--- src/rtl/local_inject_arbiter.sv ---
// local_inject_arbiter
//   Purpose : round-robin share of one router Local input port among NUM_REQ
//             processing-element injectors. The winner's packet is latched and
//             the router grant is returned to the winner as a one-cycle pulse.
//             A timeout abandons a request that the router never grants.
//   Latency : request seen in IDLE -> ReqDnStr/PacketOut on the next edge;
//             GntDnStr -> GntUpStr on the next edge; 3 cycles minimum per packet.
//   Backpressure : DnStrFull blocks arbitration in IDLE only. UpStrFull is a
//             combinational copy of DnStrFull.
//   Ports   : clk, reset (sync, active-high)
//             ReqUpStr/PacketIn/GntUpStr/UpStrFull : injector side
//             ReqDnStr/PacketOut/GntDnStr/DnStrFull : router Local side
//             Owner, TimeoutErr, PktCount           : status
module local_inject_arbiter #(
  parameter int NUM_REQ     = 4,
  parameter int packetwidth = 56,
  parameter int TIMEOUT     = 1023
) (
  input  logic                           clk,
  input  logic                           reset,
  input  logic [NUM_REQ-1:0]             ReqUpStr,
  input  logic [NUM_REQ*packetwidth-1:0] PacketIn,
  output logic [NUM_REQ-1:0]             GntUpStr,
  output logic                           UpStrFull,
  output logic                           ReqDnStr,
  output logic [packetwidth-1:0]         PacketOut,
  input  logic                           GntDnStr,
  input  logic                           DnStrFull,
  output logic [2:0]                     Owner,
  output logic                           TimeoutErr,
  output logic [15:0]                    PktCount
);

  typedef enum logic [1:0] {S_IDLE, S_WAIT_GNT, S_RELEASE} state_t;

  localparam logic [15:0] TO_LAST = 16'(TIMEOUT - 1);

  state_t                   r_state, w_state_nxt;
  logic [2:0]               r_ptr, w_ptr_nxt;
  logic [15:0]              r_timer, w_timer_nxt;
  logic                     r_req_dn, w_req_dn_nxt;
  logic [NUM_REQ-1:0]       r_gnt_up, w_gnt_up_nxt;
  logic [packetwidth-1:0]   r_pkt_out, w_pkt_out_nxt;
  logic [2:0]               r_owner, w_owner_nxt;
  logic                     r_timeout_err, w_timeout_err_nxt;
  logic [15:0]              r_pkt_count, w_pkt_count_nxt;

  // Request and packet views padded to 8 entries so a 3-bit index always fits.
  logic [7:0]               w_req_ext;
  logic [packetwidth-1:0]   w_pkt_arr [8];
  logic [2:0]               w_winner;
  logic [2:0]               w_ptr_adv;
  logic                     w_to_hit;

  assign w_req_ext = 8'(ReqUpStr);

  for (genvar g = 0; g < 8; g++) begin : g_pkt
    if (g < NUM_REQ) begin : g_real
      assign w_pkt_arr[g] = PacketIn[g*packetwidth +: packetwidth];
    end else begin : g_pad
      assign w_pkt_arr[g] = '0;
    end
  end

  // Scan from the highest offset down so the lowest offset from ptr wins.
  always_comb begin
    w_winner = '0;
    for (int i = NUM_REQ - 1; i >= 0; i--) begin
      logic [3:0] w_sum;
      w_sum = {1'b0, r_ptr} + 4'(i);
      if (w_sum >= 4'(NUM_REQ)) w_sum = w_sum - 4'(NUM_REQ);
      if (w_req_ext[w_sum[2:0]]) w_winner = w_sum[2:0];
    end
  end

  // Pointer moves past the owner whether it was granted or timed out.
  assign w_ptr_adv = (r_owner == 3'(NUM_REQ - 1)) ? 3'd0 : r_owner + 3'd1;
  assign w_to_hit  = (TIMEOUT != 0) && (r_timer == TO_LAST);

  always_comb begin
    w_state_nxt       = r_state;
    w_ptr_nxt         = r_ptr;
    w_timer_nxt       = r_timer;
    w_req_dn_nxt      = r_req_dn;
    w_gnt_up_nxt      = r_gnt_up;
    w_pkt_out_nxt     = r_pkt_out;
    w_owner_nxt       = r_owner;
    w_timeout_err_nxt = r_timeout_err;
    w_pkt_count_nxt   = r_pkt_count;
    case (r_state)
      S_IDLE: begin
        if (!DnStrFull && (|ReqUpStr)) begin
          w_pkt_out_nxt = w_pkt_arr[w_winner];
          w_owner_nxt   = w_winner;
          w_req_dn_nxt  = 1'b1;
          w_timer_nxt   = '0;
          w_state_nxt   = S_WAIT_GNT;
        end
      end
      S_WAIT_GNT: begin
        // A grant on the timeout edge takes priority over the timeout.
        if (GntDnStr) begin
          w_req_dn_nxt    = 1'b0;
          w_gnt_up_nxt    = NUM_REQ'(8'b1 << r_owner);
          w_pkt_count_nxt = r_pkt_count + 16'd1;
          w_ptr_nxt       = w_ptr_adv;
          w_state_nxt     = S_RELEASE;
        end else if (w_to_hit) begin
          w_req_dn_nxt      = 1'b0;
          w_timeout_err_nxt = 1'b1;
          w_ptr_nxt         = w_ptr_adv;
          w_state_nxt       = S_RELEASE;
        end else begin
          w_timer_nxt = r_timer + 16'd1;
        end
      end
      S_RELEASE: begin
        // One idle cycle lets the granted injector drop its request.
        w_gnt_up_nxt      = '0;
        w_timeout_err_nxt = 1'b0;
        w_state_nxt       = S_IDLE;
      end
      default: w_state_nxt = S_IDLE;
    endcase
  end

  always_ff @(posedge clk) begin
    if (reset) begin
      r_state       <= S_IDLE;
      r_ptr         <= '0;
      r_timer       <= '0;
      r_req_dn      <= 1'b0;
      r_gnt_up      <= '0;
      r_pkt_out     <= '0;
      r_owner       <= '0;
      r_timeout_err <= 1'b0;
      r_pkt_count   <= '0;
    end else begin
      r_state       <= w_state_nxt;
      r_ptr         <= w_ptr_nxt;
      r_timer       <= w_timer_nxt;
      r_req_dn      <= w_req_dn_nxt;
      r_gnt_up      <= w_gnt_up_nxt;
      r_pkt_out     <= w_pkt_out_nxt;
      r_owner       <= w_owner_nxt;
      r_timeout_err <= w_timeout_err_nxt;
      r_pkt_count   <= w_pkt_count_nxt;
    end
  end

  assign UpStrFull  = DnStrFull;
  assign ReqDnStr   = r_req_dn;
  assign GntUpStr   = r_gnt_up;
  assign PacketOut  = r_pkt_out;
  assign Owner      = r_owner;
  assign TimeoutErr = r_timeout_err;
  assign PktCount   = r_pkt_count;

endmodule

--- config.mk ---
export PLATFORM = asap7
export DESIGN_NAME = local_inject_arbiter
export DESIGN_NICKNAME = d
export VERILOG_FILES = /design/src/rtl/local_inject_arbiter.sv
export SDC_FILE = /design/constraint.sdc
export NUM_CORES = 1
export LEC_CHECK = 0
export ABC_AREA = 1
export BUFFER_PORTS_ARGS = -buffer_cell BUFx2_ASAP7_75t_R
export CAP_MARGIN = 20
export CORE_MARGIN = 1
export CORE_UTILIZATION = 50
export CORNER = BC
export CTS_CLUSTER_SIZE = 12
export DETAILED_ROUTE_END_ITERATION = 12
export PLACE_DENSITY = 0.89
export SETUP_SLACK_MARGIN = 15.0
export SLEW_MARGIN = 20
export SYNTH_ARGS = -nofsm -noshare
export SYNTH_HDL_FRONTEND = slang
export SYNTH_SLANG_ARGS = --single-unit
--- constraint.sdc ---
# times in ps, capacitances in fF
create_clock -name clk -period 250 [get_ports clk]
set_clock_uncertainty 5 [all_clocks]
set_input_delay 12.5 -clock clk [delete_from_list [all_inputs] [get_ports clk]]
set_output_delay 12.5 -clock clk [all_outputs]
set_load 1 [all_outputs]
==> results.toml, run 1 <==
[critical_path]
worst_ep_required_time_ps = 285
r2r-start = "r_ptr[0]"
reg2regPathDepth = 12
arrival_ps = 301
setup.worst_path.class = "register to register"
critPathCaptureType = "register"
reg2reg_to = "PacketOut[14]"
r2r_setup_slack_ps = -16
critPathLaunchType = "register"
cp_max_fo = 25

[synthesis]
synth_comb_area_leader = "simple AND/OR/NAND/NOR gates"
synth_xor_area_share_pct = 1.543
ys_warn_count = 1
synth_compound_area_share_pct = 29.29
synthCells = 1094
seq_area_frac_synth_pct = 25.08
yosys-top-cells-area = "DFFHQNx1 (25%), OAI21x1 (13%), AOI21x1 (10%)"
synth_fa_ha_area_share_pct = 0
synth_top_area_share_pct = 25.08
synth_cell_type_count = 36
synthSimpleGateAreaFrac_pct = 29.57
syn-cell-area_um2 = 116.2
syn-num-nets = 1326
yosys.area.top_type = "DFFHQNx1"
synth.avg_cell_area_um2 = 0.1063
synth-seq-cells = 100

[final_layout]
area_growth_pct = 60.33
final_common_cell = "BUFx2"
layout_common_cells = "BUFx2 (760), INVx1 (250), OAI21x1 (127)"
n_antenna_cell = 0
instances_no_fill = 2001
multiInputGateArea_um2 = 73.42
drive_gt1_share_pct = 53.68
nFillCells = 878
nNetsFinal = 2116
seq_area_um2 = 29.17

[hold_path]
worst_hold_path.endpoint = "PacketOut[42]"
hp-start = "PacketIn[210]"
hold_path_depth = 5
holdCritPathClass = "input port to register"

[route]
drt-total-wl_mm = 4.822
first_pass_iters = 4
via_per_inst = 6.870
drc = 0
m4_length_um = 677
routedLengthm2_mm = 1.267
ant_nets = 0
drt_iter0_drc = 249
vias = 13750
wire_per_inst_um = 2.410
wl_m3_mm = 2.449

[clock_network]
cts_made_buffers = 9
cts_sinks = 100
clock_path_buffers = 2
cts_htree_levels = 3
cts_tree = "done"
clkLatencyLatePin_ps = 52
path_clk_slew_ps = 27
cts_root_buf = "BUFx4"

[floorplanning]
num_rows = 56
fp.dieH_um = 17.25
core_um2 = 229.4
die-area_um2 = 297.5
die_w_um = 17.25
io_pins = 314
initial_core_util_pct = 50.67

[global_route]
grtUsagem2_pct = 31.60
gr-max-usage-layer = "M3"
track_usage_pct = 16.95
grt.m4_usage_pct = 5.503
grt_max_degree = 35
overflow = 0
grt_pass1_wl_mm = 6.427
use_m3_pct = 36.91
grt_pass1_vias = 12650

[placement]
portBuffers = 312
dpl_worst_slack_ps = -4.747
place_hpwl_mm = 2.492
dp_cells = 1509
place_congestion = 0.5890

[sta]
slew_viol_final = 0
fin_ws_ps = -16.21
slew_headroom_pct = 68.93
tns_ps = -396.5
finalHoldViolations = 1
grt_setup_unrepaired = "true"
min_period_ps = 266.2
fmax_mhz = 3756
tightest_slew_ps = 99.41
period_share_pct = 106.5
setup_viol_count_final = 55
holdWs_ps = -0.2459

[pwr]
irDropWorstVdd_mv = 5.501
p_per_area_nw_per_um2 = 12420
p_leak_uw = 0.1212

[outcome]
status = "finished, violations left"
violations = "hold timing, setup timing"

[job]
drv_cap = 0
[through the flow]
stage          hold WS [ps]  util, %  area (um^2)  total power, uW
2_1_floorplan         20.87        -        116.5             1390
3_3_place_gp          31.33    62.33        143.0             1593
3_5_place_dp          31.18    62.33        143.0             1602
4_1_cts              -19.74    75.55        173.3             2154
5_1_grt             -0.5431    81.23        186.4             2360
6_report            -0.2459    81.23        186.4             2315
[layer usage]
metal	share of wire (%)	up-vias
M4	14	390
M3	51	1510
M7	0.19	-
M1	-	4965
M5	8.6	6
M6	0.041	6
M2	26	6869
[Yosys cell counts]
| cell type | n |
|---|---|
| AND2x2 | 85 |
| AND3x1 | 52 |
| AND4x1 | 2 |
| AND5x1 | 1 |
| AO21x1 | 44 |
| AO221x1 | 1 |
| AO22x1 | 1 |
| AO32x1 | 4 |
| AOI211x1 | 2 |
| AOI21x1 | 100 |
| AOI22x1 | 1 |
| BUFx2 | 41 |
| BUFx3 | 7 |
| BUFx5 | 1 |
| BUFx6f | 13 |
| DFFHQNx1 | 100 |
| INVx1 | 253 |
| INVx2 | 1 |
| INVx4 | 1 |
| NAND2x1 | 107 |
| NAND2x2 | 4 |
| NAND3x1 | 29 |
| NOR2x1 | 73 |
| NOR2x2 | 2 |
| NOR3x1 | 2 |
| OA211x2 | 6 |
| OA21x2 | 16 |
| OA22x2 | 1 |
| OAI21x1 | 127 |
| OR2x2 | 1 |
| OR3x1 | 1 |
| OR4x1 | 3 |
| TIELOx1 | 1 |
| XNOR2x1 | 1 |
| XOR2x1 | 1 |
| XOR2x2 | 9 |
[worst max-delay path: stages, from the launching register on]
cell	delay [ps]
DFFHQNx1	42
BUFx6f	19
BUFx12f	15
AND2x4	14
OAI21x1	10
NAND2x1	15
OAI21x1	14
NOR2x1	14
NOR2x2	19
BUFx12f	21
AOI21x1	20
AOI21x1	11
AOI21x1	11
[layout make-up]
class	count	area share (%)
Sequential cell	100	15.65
Multi-Input combinational cell	676	39.40
Tap cell	112	1.752
Timing Repair Buffer	841	35.77
Tie cell	1	0.02347
Clock inverter	7	0.8605
Clock buffer	9	0.4928
Inverter	255	6.055
[logic make-up after synthesis]
kind of cell	after synthesis
other	1
and+or+nand+nor	362
DFF	100
AOI/OAI and AO/OA	303
buffers and inverters	317
xor gates and xnor gates	11
[worst max-delay path by stage]
| stage | start | to | slack, ps | depth (start not counted) |
|---|---|---|---|---|
| after floorplan | r_ptr[0] | PacketOut[16] | 13 | 14 |
| after global placement | r_ptr[0] | PacketOut[46] | -3 | 11 |
| after detailed placement | r_ptr[0] | PacketOut[46] | -5 | 11 |
| after CTS | r_ptr[0] | PacketOut[51] | 0.09 | 14 |
| after global routing | r_ptr[0] | PacketOut[14] | -20 | 12 |
| final | r_ptr[0] | PacketOut[14] | -16 | 12 |
[sequential cells by signal, summed over array words and instances, names as in the netlist]
name,cells
GntUpStr,4
Owner,2
PacketOut,56
PktCount,16
ReqDnStr,1
TimeoutErr,1
r_ptr,2
r_state,2
r_timer,16
[power breakdown]
part / leakage [uW] / switching, uW / internal, uW
Combinational: 0.103 / 653 / 583
Clock: 0.00135 / 262 / 116
Sequential: 0.0164 / 21.4 / 679
[repair_timing]
action                                 4_1_cts  5_1_grt
gates cloned                                 5        5
endpoints found under the hold margin       64       56
setup buffers                               12        7
setup endpoints to repair                   56       59
pin swaps                                   37       35
hold buffers                               309      139
resized for setup                           65       38
(Power assumes the default switching activity.)
==> run 2, diff against run 1 <==
- CELL_PAD_IN_SITES_DETAIL_PLACEMENT: default -> 0
- CELL_PAD_IN_SITES_GLOBAL_PLACEMENT: default -> 1
- CORE_UTILIZATION: 50 -> 38
- PLACE_DENSITY: 0.89 -> 0.94
==> run 2 against run 1 <==
Against the previous run: the run ends with setup timing unresolved; first-iteration DRC count decreased by 42%; non-clock buffer count up 8; critical path depth decreased by 1; power decreased by 2.3%; count of clock-buffer cells in the layout up 3; sequential share of layout area is 0.094 points higher; worst setup slack better by 9.0 ps; cell count rose by 1.2%; die area is 28% higher; utilization is 20 points lower; global-route usage shrank 4.8 points; critical endpoint is now PacketOut[15]; highest routed layer is now M6.
==> results.toml, run 2 (synthesized netlist as in run 1, its figures left out) <==
[clock_network]
cts_htree_levels = 3
cts_sinks = 100
cts_tree = "done"
path_clk_slew_ps = 25
clkLatencyLatePin_ps = 51
cts_root_buf = "BUFx4"
clock_path_buffers = 2
cts_made_buffers = 9

[pwr]
clkPwrFrac_pct = 16.8
power_uw = 2262
p_comb_share_pct = 52.4
switching_power_uw = 867.3
p_int_uw = 1395
irDropWorstVdd_mv = 3.495
p_sw_share_pct = 38.33
p_per_area_nw_per_um2 = 12210
p_leak_uw = 0.1199
seqPwrFrac_pct = 30.8

[final_layout]
instances_no_fill = 2026
layout_common_cells = "BUFx2 (776), INVx1 (249), OAI21x1 (127)"
drive_gt1_share_pct = 52.95
final_common_cell = "BUFx2"
stdcell_area_um2 = 185.3
largest_reg_flops = 56
nNetsFinal = 2125
n_antenna_cell = 0
area_growth_pct = 59.38

[critical_path]
cp_max_fo = 31
slowest_delay_ps = 41
critPathCaptureType = "register"
setup.worst_path.class = "register to register"
arrival_ps = 291
path_common_cell = "AOI21x1"
worst_ep_required_time_ps = 284
crit_chain = "BUFx6f -> BUFx12f -> NAND2x2 -> AOI21x1 -> NOR2x2 -> OAI21x1 -> NAND2x2 -> BUFx24 -> AO21x1 -> AOI21x1 -> AOI21x1"
slowest_stage = "DFFHQNx1"
critPathLaunchType = "register"

[floorplanning]
die_w_um = 19.49
num_rows = 64
io_pins = 314
initial_core_util_pct = 38.57
core_um2 = 301.4
fp.dieH_um = 19.49
die-area_um2 = 379.9

[placement]
place_hpwl_mm = 2.506
place_congestion = 0.5684
dp_cells = 1515
place_area_um2 = 142.5
portBuffers = 312

[route]
routedLengthm2_mm = 1.327
via_per_inst = 6.415
drc = 0
ant_nets = 0
wl_m3_mm = 2.104
drt_iter0_drc = 145
drt-total-wl_mm = 4.252
wire_per_inst_um = 2.099
m4_length_um = 535
vias = 13000
first_pass_iters = 4

[global_route]
grt_pass1_wl_mm = 5.946
grt_pass1_vias = 11980
track_usage_pct = 12.11
overflow = 0
grt_max_degree = 32

[sta]
slew_headroom_pct = 63.79
finalHoldViolations = 0
tightest_slew_ps = 115.9
period_share_pct = 102.9
fin_ws_ps = -7.169
fmax_mhz = 3888
slew_viol_final = 0
holdWs_ps = 0.5409
grt_setup_unrepaired = "true"
min_period_ps = 257.2
setup_viol_count_final = 38

[outcome]
status = "finished, violations left"
violations = "setup timing"

[hold_path]
holdCritPathClass = "input port to register"

[job]
drv_cap = 0
run 2: cell types whose count changed in the layout (fill, tap and decap cells not counted), moves of 4 or more:
cell	change
NAND2x1	+18
AND2x2	+21
BUFx2	+16
NAND2x2	-17
AND2x4	-21
BUFx4f	+4
BUFx3	-10
run 2: layout make-up:
type                            count  area, um^2
Fill cell                        1365       116.1
Multi-Input combinational cell    677       71.18
Timing Repair Buffer              849       67.86
Sequential cell                   100       29.17
Inverter                          255       11.30
Tap cell                          128       3.732
Clock buffer                       12       1.298
Clock inverter                      4      0.6853
Tie cell                            1     0.04374
run 2: metal layers:
metal  part of all wire [%]  track usage, %
M5                      6.7           4.810
M6                    0.024               0
M7                        0               0
M3                       49           25.10
M2                       31           24.67
M4                       13           4.360
run 2: stage by stage:
stage                     worst slack [ps]  utilization, %  TNS (ps)
after global placement               2.622           47.29         0
after global routing                -12.44           61.47    -464.6
after detailed placement            -1.698           47.29    -5.564
after CTS                            2.214           57.04         0
final                               -7.169           61.47    -96.41
after floorplan                      13.12               -         0
run 2: path summary, 6_finish.rpt:
path	from	endpoint	slack, ps	depth (start not counted)
setup / recovery	r_ptr[0]	PacketOut[15]	-7	11
hold / removal	PacketIn[99]	PacketOut[43]	0.5	6
setup reg to reg	r_ptr[0]	PacketOut[15]	-7	11
hold reg to reg	r_timer[1]	r_timer[1]	35	1
run 2: critical path, delay by kind of cell, from the launching register on:
family          cells  cell delay [ps]
compound gates      5               72
buf+inv             3               60
flops               1               41
simple gates        3               46
run 2: power by group through the flow:
stage | Combinational (uW) | Clock, uW | Sequential (uW)
after floorplan | 672 | 0 | 718
after detailed placement | 883 | 0 | 721
after CTS | 1060 | 386 | 696
after global placement | 879 | 0 | 720
final | 1190 | 380 | 697
after global routing | 1220 | 400 | 699
run 2: timing repair:
item / CTS / global route
pin swaps: 29 / 25
setup endpoints to repair: 56 / 62
hold endpoints to repair: 70 / 60
setup buffers: 12 / 5
gates resized for setup: 59 / 22
hold buffers: 311 / 151
cloned: 10 / 6
==> run 3, diff against run 2 <==
- CORE_MARGIN: 1 -> 1.5
- clock period: 250 -> 240 ps (I/O delays scaled with it)
==> run 3 against run 2 <==
Against the previous run: wire length grew 3.9%; first-iteration DRC count grew 36%; clock power grew 36%; largest cell class unchanged; critical path type unchanged; the flow still finishes with violations (setup timing); design area grew 1.0%; highest routed layer is now M5; sequential share of layout area shrank 0.17 points; power grew 9.1%; register-to-register slack lost 9 ps; count of clock-buffer cells in the layout shrank 1.
==> results.toml, run 3 (synthesized netlist as in run 1, its figures left out) <==
[final_layout]
stdcell_area_um2 = 187.1
instances_no_fill = 2061
layout_common_cells = "BUFx2 (795), INVx1 (250), OAI21x1 (127)"
nNetsFinal = 2160
n_antenna_cell = 0
seq_area_um2 = 29.16
multiInputGateArea_um2 = 70.70
nFillCells = 1330
largest_reg_flops = 56
drive_gt1_share_pct = 53.65
area_growth_pct = 60.99
final_common_cell = "BUFx2"

[sta]
slew_headroom_pct = 71.74
min_period_ps = 256.3
fin_ws_ps = -16.27
fmax_mhz = 3902
grt_setup_unrepaired = "true"
setup_viol_count_final = 54
tightest_slew_ps = 90.44
slew_viol_final = 0
finalHoldViolations = 0
period_share_pct = 106.8

[route]
wire_per_inst_um = 2.143
vias = 13130
via_per_inst = 6.371
drt_iter0_drc = 197
first_pass_iters = 6
drt-total-wl_mm = 4.416
ant_nets = 0
drc = 0

[floorplanning]
core_um2 = 301.4
die_w_um = 20.49
die-area_um2 = 419.8
fp.dieH_um = 20.49
initial_core_util_pct = 38.57
io_pins = 314
num_rows = 64

[clock_network]
path_clk_slew_ps = 31
cts_tree = "done"
cts_sinks = 100
cts_htree_levels = 3
clkLatencyLatePin_ps = 53
cts_root_buf = "BUFx4"
cts_made_buffers = 9
clock_path_buffers = 2

[critical_path]
arrival_ps = 291
setup.worst_path.class = "register to register"
critPathCaptureType = "register"
critPathLaunchType = "register"
worst_ep_required_time_ps = 274
reg2regPathDepth = 11
cp_max_fo = 21

[job]
drv_cap = 0

[pwr]
p_per_area_nw_per_um2 = 13190
p_leak_uw = 0.1198
irDropWorstVdd_mv = 4.501

[global_route]
grt_pass1_vias = 11890
grt_pass1_wl_mm = 5.938
overflow = 0
track_usage_pct = 11.14
grt_max_degree = 36

[placement]
place_congestion = 0.5847
place_area_um2 = 144.6
dp_cells = 1539
place_hpwl_mm = 2.754
portBuffers = 312

[outcome]
violations = "setup timing"
status = "finished, violations left"

[hold_path]
holdCritPathClass = "input port to register"
hold_path_depth = 7
## run 3: cell types whose count changed in the layout (fill, tap and decap cells not counted), moves of 2 or more
cell | previous run | this run
NAND2x1 | 99 | 102
BUFx6f | 28 | 31
NAND2x2 | 13 | 9
BUFx3 | 27 | 48
BUFx2 | 776 | 795
AND2x2 | 79 | 83
BUFx16f | 2 | 0
INVx4 | 2 | 0
BUFx12f | 11 | 9
BUFx4f | 5 | 0
AND2x4 | 6 | 2
## run 3: metrics by stage
| step | worst slack [ps] | power [uW] | hold slack (ps) | util (%) | setup TNS [ps] |
|---|---|---|---|---|---|
| finish | -16.27 | 2468 | 1.216 | 62.09 | -514.6 |
| global route | -24.48 | 2528 | -0.03021 | 62.09 | -1021 |
| CTS | -6.778 | 2329 | -22.34 | 57.23 | -216.8 |
| detailed placement | -7.708 | 1687 | 29.43 | 47.97 | -214.2 |
| global placement | -4.681 | 1681 | 28.85 | 47.97 | -69.42 |
| floorplan | 3.117 | 1449 | 20.37 | - | 0 |
## run 3: cell type report
class	instances	share of cell area, %
multi-input cells	676	37.78
repair buffers	885	37.05
flip-flops and latches	100	15.58
inverters	255	6.038
well taps	128	1.994
clock buffers	11	0.9582
clock inverters	5	0.5765
tie cells	1	0.02337
## run 3: critical path: stages (launching register included)
cell and delay, ps:
DFFHQNx1 45, BUFx6f 19, XOR2x1 23, OAI21x1 14, NAND2x1 14, OAI21x1 14, NOR2x1 14, NOR2x2 20
BUFx10 26, NAND2x1 18, NAND3x1 11, AOI21x1 9
## run 3: metal layers
layer,up-vias,wire (um),global-route usage (%),part of all wire [%]
M1,5051,-,-,-
M6,0,0,0,0
M2,6691,1337,21.76,30
M4,277,582,4.722,13
M5,0,301,4.454,6.8
M3,1111,2194,23.26,50
M7,-,0,0,0
## run 3: repair_timing
item,in CTS,in global routing
resized for setup,28,22
setup buffers,10,8
endpoints found under the setup margin,57,60
pin swaps,0,14
hold buffers,314,169
gates cloned,3,2
endpoints found under the hold margin,63,56
## run 3: power breakdown
group | leakage, uW | internal (uW) | total (uW) | switching [uW]
Sequential | 0.0163 | 707 | 726 | 18.5
Clock | 0.00226 | 231 | 516 | 286
Combinational | 0.101 | 594 | 1230 | 632
Total | 0.120 | 1530 | 2470 | 937
## run 3: path summary, 6_finish.rpt
check	slack, ps	startpoint	to
max	-16	r_ptr[0]	PacketOut[37]
min	1	PacketIn[31]	PacketOut[31]
max reg2reg	-16	r_ptr[0]	PacketOut[37]
min reg2reg	37	r_timer[1]	r_timer[1]
